--- config.mk ---
export PLATFORM = asap7
export DESIGN_NAME = bcd_tic_timer_flat
export DESIGN_NICKNAME = d
export VERILOG_FILES = /design/src/rtl/bcd_timer_pkg.sv /design/src/rtl/bcd_tic_timer_if.sv /design/src/rtl/bcd_digit.sv /design/src/rtl/bcd_tic_timer.sv /design/src/flat_wrapper.sv
export SDC_FILE = /design/constraint.sdc
export NUM_CORES = 1
export LEC_CHECK = 0
export BUFFER_PORTS_ARGS = -buffer_cell BUFx4_ASAP7_75t_R
export CAP_MARGIN = 20
export CORE_MARGIN = 0.5
export CORE_UTILIZATION = 44
export CORNER = TC
export CTS_BUF_LIST = BUFx8_ASAP7_75t_R BUFx16f_ASAP7_75t_R
export DETAILED_ROUTE_END_ITERATION = 7
export GPL_TIMING_DRIVEN = 0
export PLACE_DENSITY = 0.77
export SYNTH_ARGS = -nofsm -noshare
export SYNTH_HDL_FRONTEND = slang
export SYNTH_HIERARCHICAL = 1
export SYNTH_MINIMUM_KEEP_SIZE = 0
export SYNTH_SLANG_ARGS = --single-unit
--- constraint.sdc ---
# times in ps, capacitances in fF
create_clock -name boardClk -period 1210 [get_ports boardClk]
set_input_delay 302.5 -clock boardClk [delete_from_list [all_inputs] [get_ports boardClk]]
set_output_delay 302.5 -clock boardClk [all_outputs]
set_load 2 [all_outputs]
--- src/rtl/bcd_timer_pkg.sv ---
// Shared types and constants for the BCD tic timer.
package bcd_timer_pkg;

   typedef enum logic [1:0] {
      IDLE    = 2'd0,
      RUN     = 2'd1,
      PAUSE   = 2'd2,
      EXPIRED = 2'd3
   } state_t;

   typedef logic [3:0] bcd_t;

   localparam bcd_t BCD_MAX = 4'd9;
   localparam bcd_t BCD_MIN = 4'd0;

   // Saturate a raw nibble into the legal BCD range.
   function automatic bcd_t bcd_clamp(input bcd_t n);
      return (n > BCD_MAX) ? BCD_MAX : n;
   endfunction

endpackage

--- src/rtl/bcd_tic_timer_if.sv ---
// Control/status bundle between the tick-domain controller and the timer.
interface bcd_tic_timer_if #(
   parameter int unsigned DIGITS = 4
);
   localparam int unsigned DW = 4 * DIGITS;

   logic          tic;
   logic          UpDownn;
   logic          start;
   logic          stop;
   logic          clear;
   logic          load;
   logic [DW-1:0] loadVal;
   logic [DW-1:0] digits;
   logic          running;
   logic          done;
   logic          rollover;

   modport master (
      output tic, UpDownn, start, stop, clear, load, loadVal,
      input  digits, running, done, rollover
   );

   modport slave (
      input  tic, UpDownn, start, stop, clear, load, loadVal,
      output digits, running, done, rollover
   );

endinterface

--- src/rtl/bcd_digit.sv ---
// Single BCD digit up/down step with carry/borrow in and out.
module bcd_digit
   import bcd_timer_pkg::*;
(
   input  bcd_t digit_i,
   input  logic en_i,
   input  logic up_i,
   output bcd_t digit_o,
   output logic en_o
);

   // Step the digit only when the lower digits ripple into it.
   always_comb begin
      digit_o = digit_i;
      en_o    = 1'b0;
      if (en_i) begin
         if (up_i) begin
            if (digit_i >= BCD_MAX) begin
               digit_o = BCD_MIN;
               en_o    = 1'b1;
            end else begin
               digit_o = digit_i + 4'd1;
            end
         end else begin
            if (digit_i == BCD_MIN) begin
               digit_o = BCD_MAX;
               en_o    = 1'b1;
            end else begin
               digit_o = digit_i - 4'd1;
            end
         end
      end
   end

endmodule

--- src/rtl/bcd_tic_timer.sv ---
// Tic-driven BCD stopwatch / countdown timer with run/pause control.
module bcd_tic_timer
   import bcd_timer_pkg::*;
#(
   parameter int unsigned DIGITS = 4
)(
   input  logic            boardClk,
   input  logic            rst,
   bcd_tic_timer_if.slave  bus
);

   localparam int unsigned DW = 4 * DIGITS;

   state_t        state_q,    state_d;
   logic [DW-1:0] digits_q,   digits_d;
   logic          dir_q,      dir_d;
   logic          running_q,  running_d;
   logic          done_q,     done_d;
   logic          rollover_q, rollover_d;

   logic [DW-1:0] step_digits;
   logic [DIGITS:0] en_chain;

   assign en_chain[0] = 1'b1;

   // Ripple chain producing the count one step away in the latched direction.
   for (genvar i = 0; i < DIGITS; i++) begin : g_digit
      bcd_digit u_digit (
         .digit_i (digits_q[4*i +: 4]),
         .en_i    (en_chain[i]),
         .up_i    (dir_q),
         .digit_o (step_digits[4*i +: 4]),
         .en_o    (en_chain[i+1])
      );
   end

   // Command priority clear > load > stop > start; tic only when no command acts.
   always_comb begin
      state_d    = state_q;
      digits_d   = digits_q;
      dir_d      = dir_q;
      done_d     = 1'b0;
      rollover_d = 1'b0;

      if (bus.clear) begin
         digits_d = '0;
         state_d  = IDLE;
      end else if (bus.load) begin
         for (int i = 0; i < DIGITS; i++) begin
            digits_d[4*i +: 4] = bcd_clamp(bus.loadVal[4*i +: 4]);
         end
         state_d = IDLE;
      end else if (bus.stop) begin
         if (state_q == RUN) begin
            state_d = PAUSE;
         end
      end else if (bus.start && (state_q != RUN)) begin
         dir_d = bus.UpDownn;
         if (!bus.UpDownn && (digits_q == '0)) begin
            state_d = EXPIRED;
            done_d  = 1'b1;
         end else begin
            state_d = RUN;
         end
      end else if (bus.tic && (state_q == RUN)) begin
         digits_d = step_digits;
         if (dir_q) begin
            rollover_d = en_chain[DIGITS];
         end else if (step_digits == '0) begin
            state_d = EXPIRED;
            done_d  = 1'b1;
         end
      end

      running_d = (state_d == RUN);
   end

   // State and output registers with synchronous reset.
   always_ff @(posedge boardClk) begin
      if (rst) begin
         state_q    <= IDLE;
         digits_q   <= '0;
         dir_q      <= 1'b1;
         running_q  <= 1'b0;
         done_q     <= 1'b0;
         rollover_q <= 1'b0;
      end else begin
         state_q    <= state_d;
         digits_q   <= digits_d;
         dir_q      <= dir_d;
         running_q  <= running_d;
         done_q     <= done_d;
         rollover_q <= rollover_d;
      end
   end

   assign bus.digits   = digits_q;
   assign bus.running  = running_q;
   assign bus.done     = done_q;
   assign bus.rollover = rollover_q;

endmodule

--- src/flat_wrapper.sv ---
// flat-port wrapper written by rule: the top's interface ports become plain ports
module bcd_tic_timer_flat import bcd_timer_pkg::*;
#(
   parameter int unsigned DIGITS = 4
)
  (boardClk, rst, bus_tic, bus_UpDownn, bus_start, bus_stop, bus_clear, bus_load, bus_loadVal, bus_digits, bus_running, bus_done, bus_rollover);
  bcd_tic_timer_if #(.DIGITS(DIGITS)) bus_i ();
  input  logic boardClk;
  input  logic rst;
  input wire logic [$bits(bus_i.tic)-1:0] bus_tic;
  input wire logic [$bits(bus_i.UpDownn)-1:0] bus_UpDownn;
  input wire logic [$bits(bus_i.start)-1:0] bus_start;
  input wire logic [$bits(bus_i.stop)-1:0] bus_stop;
  input wire logic [$bits(bus_i.clear)-1:0] bus_clear;
  input wire logic [$bits(bus_i.load)-1:0] bus_load;
  input wire logic [$bits(bus_i.loadVal)-1:0] bus_loadVal;
  output wire logic [$bits(bus_i.digits)-1:0] bus_digits;
  output wire logic [$bits(bus_i.running)-1:0] bus_running;
  output wire logic [$bits(bus_i.done)-1:0] bus_done;
  output wire logic [$bits(bus_i.rollover)-1:0] bus_rollover;
  assign bus_i.tic = bus_tic;
  assign bus_i.UpDownn = bus_UpDownn;
  assign bus_i.start = bus_start;
  assign bus_i.stop = bus_stop;
  assign bus_i.clear = bus_clear;
  assign bus_i.load = bus_load;
  assign bus_i.loadVal = bus_loadVal;
  assign bus_digits = bus_i.digits;
  assign bus_running = bus_i.running;
  assign bus_done = bus_i.done;
  assign bus_rollover = bus_i.rollover;
  bcd_tic_timer #(.DIGITS(DIGITS)) u_core (.boardClk(boardClk), .rst(rst), .bus(bus_i));
endmodule
# After elaboration in Yosys (flattened, before gate mapping)
# Cells that the tools add are included.
dict set report totals {
  register_bits 22
  latchBits 0
  ramBits 0
  rom_bits 0
  in_bits 24
  out_inout_bits 19
  elab_cells 98
  n_memories 0
}
dict set report classes {
  add_sub_neg 8
  mul 0
  n_div 0
  n_lt_le_gt_ge 8
  n_eq_ne 5
  shifts 0
  mux 49
  bitwise 6
  n_reduce_logical 16
}
# operator count
set ops {}
lappend ops {{$mux W4} 19}
lappend ops {{$mux W16} 4}
lappend ops {{$logic_not A16 Y1} 2}
lappend ops {{$mux W2} 9}
lappend ops {{$mux W1} 17}
lappend ops {{$add A4 B1 Y4 const B} 4}
lappend ops {{$ge A4 B4 Y1 const B} 4}
lappend ops {{$gt A4 B4 Y1 const B} 4}
lappend ops {{$logic_not A4 Y1} 4}
lappend ops {{$sub A4 B1 Y4 const B} 4}
lappend ops {{$reduce_or A8 Y1} 1}
lappend ops {{$not A1 Y1} 6}
lappend ops {{$eq A2 B1 Y1 const B} 2}
lappend ops {{$ne A2 B1 Y1 const B} 2}
lappend ops {{$reduce_and A4 Y1} 1}
lappend ops {{$reduce_or A4 Y1} 1}
lappend ops {{$logic_and A1 B1 Y1} 3}
lappend ops {{$reduce_and A3 Y1} 1}
lappend ops {{$ne A2 B2 Y1 const B} 1}
lappend ops {{$reduce_bool A2 Y1} 1}
lappend ops {{$reduce_or A2 Y1} 1}
lappend ops {{$logic_not A1 Y1} 1}

# Longest topological paths before layout
dict set report depth {
  depth_word 15
  depth_mapped 18
  depth_no_buf 14
}

# Cells and area by module
# The synthesis kept the hierarchy.
# module n_inst cells_per_inst area_per_inst_um2 seq_area_each_um2
set by_module_without_submodules {}
lappend by_module_without_submodules {bcd_tic_timer 1 171 19.625 6.415}
lappend by_module_without_submodules {bcd_digit 4 39 3.805 0.000}

# Worst setup path after synthesis
# OpenSTA, ideal clock, no wires.
dict set report synth_path {
  path_kind {flip-flop to flip-flop}
  start {reg u_core.digits_q[2] (netlist: u_core/bus.digits[2])}
  end {reg u_core.done_q (netlist: u_core/bus.done)}
  setup_time_ps 21.3
  arrival_time_ps 510.0
  required_time_ps 1188.7
  slack_ps 678.7
  stages_incl_launch_ff 19
  path_buffers 4
  synth_period_minus_slack_ps 531.3
  cell_sequence {DFFHQNx1 INVx1 BUFx4f OR3x1 OR3x1 INVx1 OA21x2 BUFx12f OA21x2 BUFx12f OA21x2 BUFx12f INVx1 OA21x2 AO221x1 OR4x1 OR5x1 OR3x1 AOI211x1}
}
dict set report synth_via {
  elab_chain_len 11
  word_cells_on_any_way 23
  classes_between {add/sub: 2; order compare: 1; mux: 16; reduce/logical: 4}
}
# element line_no
set synth_rtl {}
lappend synth_rtl {{start: declaration} bcd_tic_timer.sv:15} ;# logic [DW-1:0] digits_q, digits_d;
lappend synth_rtl {{start signal: assignment} bcd_tic_timer.sv:89} ;# digits_q <= digits_d;
lappend synth_rtl {{$ge A4 B4 Y1 / $logic_not A4 Y1 (equally long branches)} {bcd_digit.sv:18, bcd_digit.sv:25}}
lappend synth_rtl {{$mux W1, on equally long branches} {bcd_digit.sv:18, bcd_digit.sv:25}}
lappend synth_rtl {{$mux W1 *} bcd_digit.sv:17} ;# if (up_i) begin
lappend synth_rtl {{net u_core.en_chain[1]} bcd_tic_timer.sv:22} ;# logic [DIGITS:0] en_chain;
lappend synth_rtl {{$mux W1 *} bcd_digit.sv:16} ;# if (en_i) begin
lappend synth_rtl {{net u_core.en_chain[2]} bcd_tic_timer.sv:22}
lappend synth_rtl {{$mux W1 *} bcd_digit.sv:16}
lappend synth_rtl {{net u_core.en_chain[3]} bcd_tic_timer.sv:22}
lappend synth_rtl {{$mux W4 *} bcd_digit.sv:16}
lappend synth_rtl {{net u_core.step_digits[13]} bcd_tic_timer.sv:21} ;# logic [DW-1:0] step_digits;
lappend synth_rtl {{$logic_not A16 Y1 *} bcd_tic_timer.sv:69} ;# end else if (step_digits == '0) begin
lappend synth_rtl {{$mux W1 *} bcd_tic_timer.sv:69}
lappend synth_rtl {{$mux W1 *} bcd_tic_timer.sv:67} ;# if (dir_q) begin
lappend synth_rtl {{$mux W1 *} bcd_tic_timer.sv:65} ;# end else if (bus.tic && (state_q == RUN)) begin
lappend synth_rtl {{$mux W1 *} bcd_tic_timer.sv:57} ;# end else if (bus.start && (state_q != RUN)) begin
lappend synth_rtl {{end signal: assignment} bcd_tic_timer.sv:92} ;# done_q <= done_d;
lappend synth_rtl {{end: declaration} bcd_tic_timer.sv:18} ;# logic done_q, done_d;
# The timed path passes the listed nets; every way through them passes the cells marked *.
# A chain may end at the register's enable or synchronous reset.

# Worst setup path after layout
dict set report layout_path {
  start {reg u_core.digits_q[0] (netlist: u_core/bus.digits[0])}
  end {reg u_core.done_q (netlist: u_core/bus.done)}
}
# Same word-level chain as after synthesis.

==> flow_summary.yaml <==
run_status:
  status: "completed"
placed_design:
  dpl.hpwl_um: 596
  numPortBuffers: 41
  gp_congestion: 0.559
worst_setup_path:
  crit_required_ps: 1244
  max_stage_delay_ps: 62
  worstPathCellList: "INVx1, OR3x1, OR3x1, INVx1, OA21x2, BUFx12f, OA21x2, BUFx12f, OA21x2, BUFx12f, INVx1, OA21x2, AO221x1, OR4x1, OR5x1, OR3x1, AOI211x1"
  start_kind: "register"
  cp.arrival_ps: 592
  worst_path_most_repeated_cell: "OA21x2"
  cpMaxStageDelayCell: "DFFHQNx1"
  cp_max_fo: 9
  critPathCaptureType: "register"
  worstSetupPathType: "register to register"
power:
  total_leakage_power_nw: 44.8
  power_density_nw_per_um2: 1470
  ir_worst_vdd_uv: 509
cells_and_area:
  area_growth_pct: 19.4
  postLayoutCoreUtil: 0.544
  drive_above_1_share: 0.374
  final_nets: 397
  n_antenna_cell: 0
route:
  drc_errors: 0
  via_per_inst: 7.33
  drtPass1Iterations: 4
  drt-total-wl_um: 780
  dr_total_vias: 3196
  ant_nets: 0
  avgRoutedWirePerCell_um: 1.79
  drt-initial-drc-count: 78
global_routing:
  grt-ovfl-total: 0
  first_global_vias: 2831
  grt_max_degree: 13
  grt_pass1_wl_um: 1280
  grt_usage: 0.0979
sta:
  timing.final.crit_share: 0.461
  drv_slew: 0
  final.setup_skew_ps: 1.92
  tightest_slew_ps: 82.0
  fmax_ghz: 1.79
  finalSetupTns_ps: 0
  final-hold-violation-count: 0
  min_period_ps: 558
  relSlewSlack: 0.744
  setup_viol: 0
  rsz0062_at_grt: "no"
clock_tree:
  numClockSinks: 22
  cts_setup_buffers: 0
  path_clk_slew_ps: 17
  cts_tree: "done"
  cts_buffers: 3
  cts_resized: 0
  clock_path_buffers: 2
  root_buffer: "BUFx8"
  cts_hold_buf: 0
  clk_latency_ps: 46
  htreeDepth: 1
logic_synthesis:
  ys_types: 35
  synth-async-reset-ratio: 0
  ys.warnings.count: 37
  synthFlopType: "DFFHQNx1"
  seq_area_frac_synth: 0.184
  synth_nets: 351
  ys_seq_elements: 22
  avgSynthCellArea_um2: 0.107
  syn_area_um2: 34.8
  postSynthCellCount: 327
floorplanning:
  initial_core_util: 0.455
  core-area_um2: 76.5
  rows: 32
  die_h_um: 9.90
  pin_count: 43
  die_area_um2: 98.0
  die_w_um: 9.90
job:
  drv_cap: 0
hold_path:
  hold_path.class: "register to register"
==> layout make-up <==
class	count	area [um^2]
Inverter	62	2.92
Clock buffer	4	0.700
Sequential cell	22	6.42
Tie cell	1	0.0437
Tap cell	64	1.87
Multi-Input combinational cell	221	22.7
Timing Repair Buffer	41	4.18
Fill cell	431	34.9
Buffer	21	2.77
==> power breakdown <==
group / internal [W] / switching (W)
Clock: 0.0000112 / 0.00000719
Combinational: 0.0000102 / 0.00000974
Sequential: 0.0000224 / 0.000000469
Total: 0.0000438 / 0.0000174
==> routing by layer <==
layer	GRT usage	routed length [um]	vias to the layer above
M1	-	-	1277
M3	0.197	388	216
M6	0	0	0
M7	0	0	-
M2	0.243	297	1675
M4	0.0186	81	28
M5	0.0142	14	0
==> stage by stage <==
stage          hold slack [ps]  power [W]  std cells  instance area, um^2  setup WS [ps]
3_5_place_dp              69.9  0.0000434        432                 40.9            652
6_report                  70.3  0.0000613        436                 41.6            652
5_1_grt                   72.0  0.0000627        436                 41.6            635
2_1_floorplan             66.8  0.0000384        327                 34.8            679
3_3_place_gp              69.9  0.0000432        432                 40.9            657
4_1_cts                   70.6  0.0000613        436                 41.6            655
==> worst max-delay path, delay by kind of cell, from the launching register on <==
kind / cells / cell delay (ps)
AOI/OAI and AO/OA: 6 / 153
buffers and inverters: 6 / 114
DFF: 1 / 62
and+or+nand+nor: 5 / 211
==> flip-flops by register name, indices dropped and copies added, names as in the netlist <==
register             count
u_core/dir_q             1
u_core/bus.done          1
u_core/bus.rollover      1
u_core/state_q           2
u_core/bus.digits       16
u_core/bus.running       1
==> path summary, 6_finish.rpt <==
path / slack, ps / depth (start not counted) / start / end
max: 652 / 17 / u_core/bus.digits[0] / u_core/bus.done
max reg2reg: 652 / 17 / u_core/bus.digits[0] / u_core/bus.done
min: 70 / 2 / u_core/bus.digits[4] / u_core/bus.digits[4]
min reg2reg: 70 / 2 / u_core/bus.digits[4] / u_core/bus.digits[4]
==> Yosys cell counts, drive strengths merged (12+ instances only) <==
cell type  number  area share
OA21           19       0.056
DFFHQN         22        0.18
OR3            37       0.093
OA211          17       0.057
INV            62       0.084
AND2           12       0.030
AO32           12       0.040
BUF            21       0.079
AO21           21       0.053
AND3           38       0.097
==> kinds of logic after synthesis <==
| family | count (synthesis) | synth area share |
|---|---|---|
| other | 1 | 0.00126 |
| and+or+nand+nor | 119 | 0.313 |
| AOI/OAI and AO/OA | 102 | 0.338 |
| buffers and inverters | 83 | 0.163 |
| DFF | 22 | 0.184 |
==> placed cells by master, fill, tap and decap left out, types with 4 or more instances in the layout <==
| cell | count |
|---|---|
| INVx1 | 52 |
| BUFx6f | 4 |
| BUFx12f | 4 |
| AO221x1 | 8 |
| AO32x1 | 12 |
| BUFx2 | 8 |
| AND2x2 | 12 |
| AND4x1 | 8 |
| AOI21x1 | 4 |
| AND3x1 | 34 |
| OA21x2 | 19 |
| AO222x2 | 4 |
| OAI21x1 | 9 |
| OAI22x1 | 4 |
| BUFx8 | 4 |
| BUFx4f | 4 |
| DFFHQNx1 | 22 |
| INVx3 | 4 |
| OA211x2 | 17 |
| NOR2x1 | 9 |
| OR2x2 | 5 |
| AO21x1 | 21 |
| INVx2 | 6 |
| BUFx4 | 41 |
| AND3x2 | 4 |
| OR3x1 | 37 |
No activity file was read; power rests on OpenSTA's default activity.
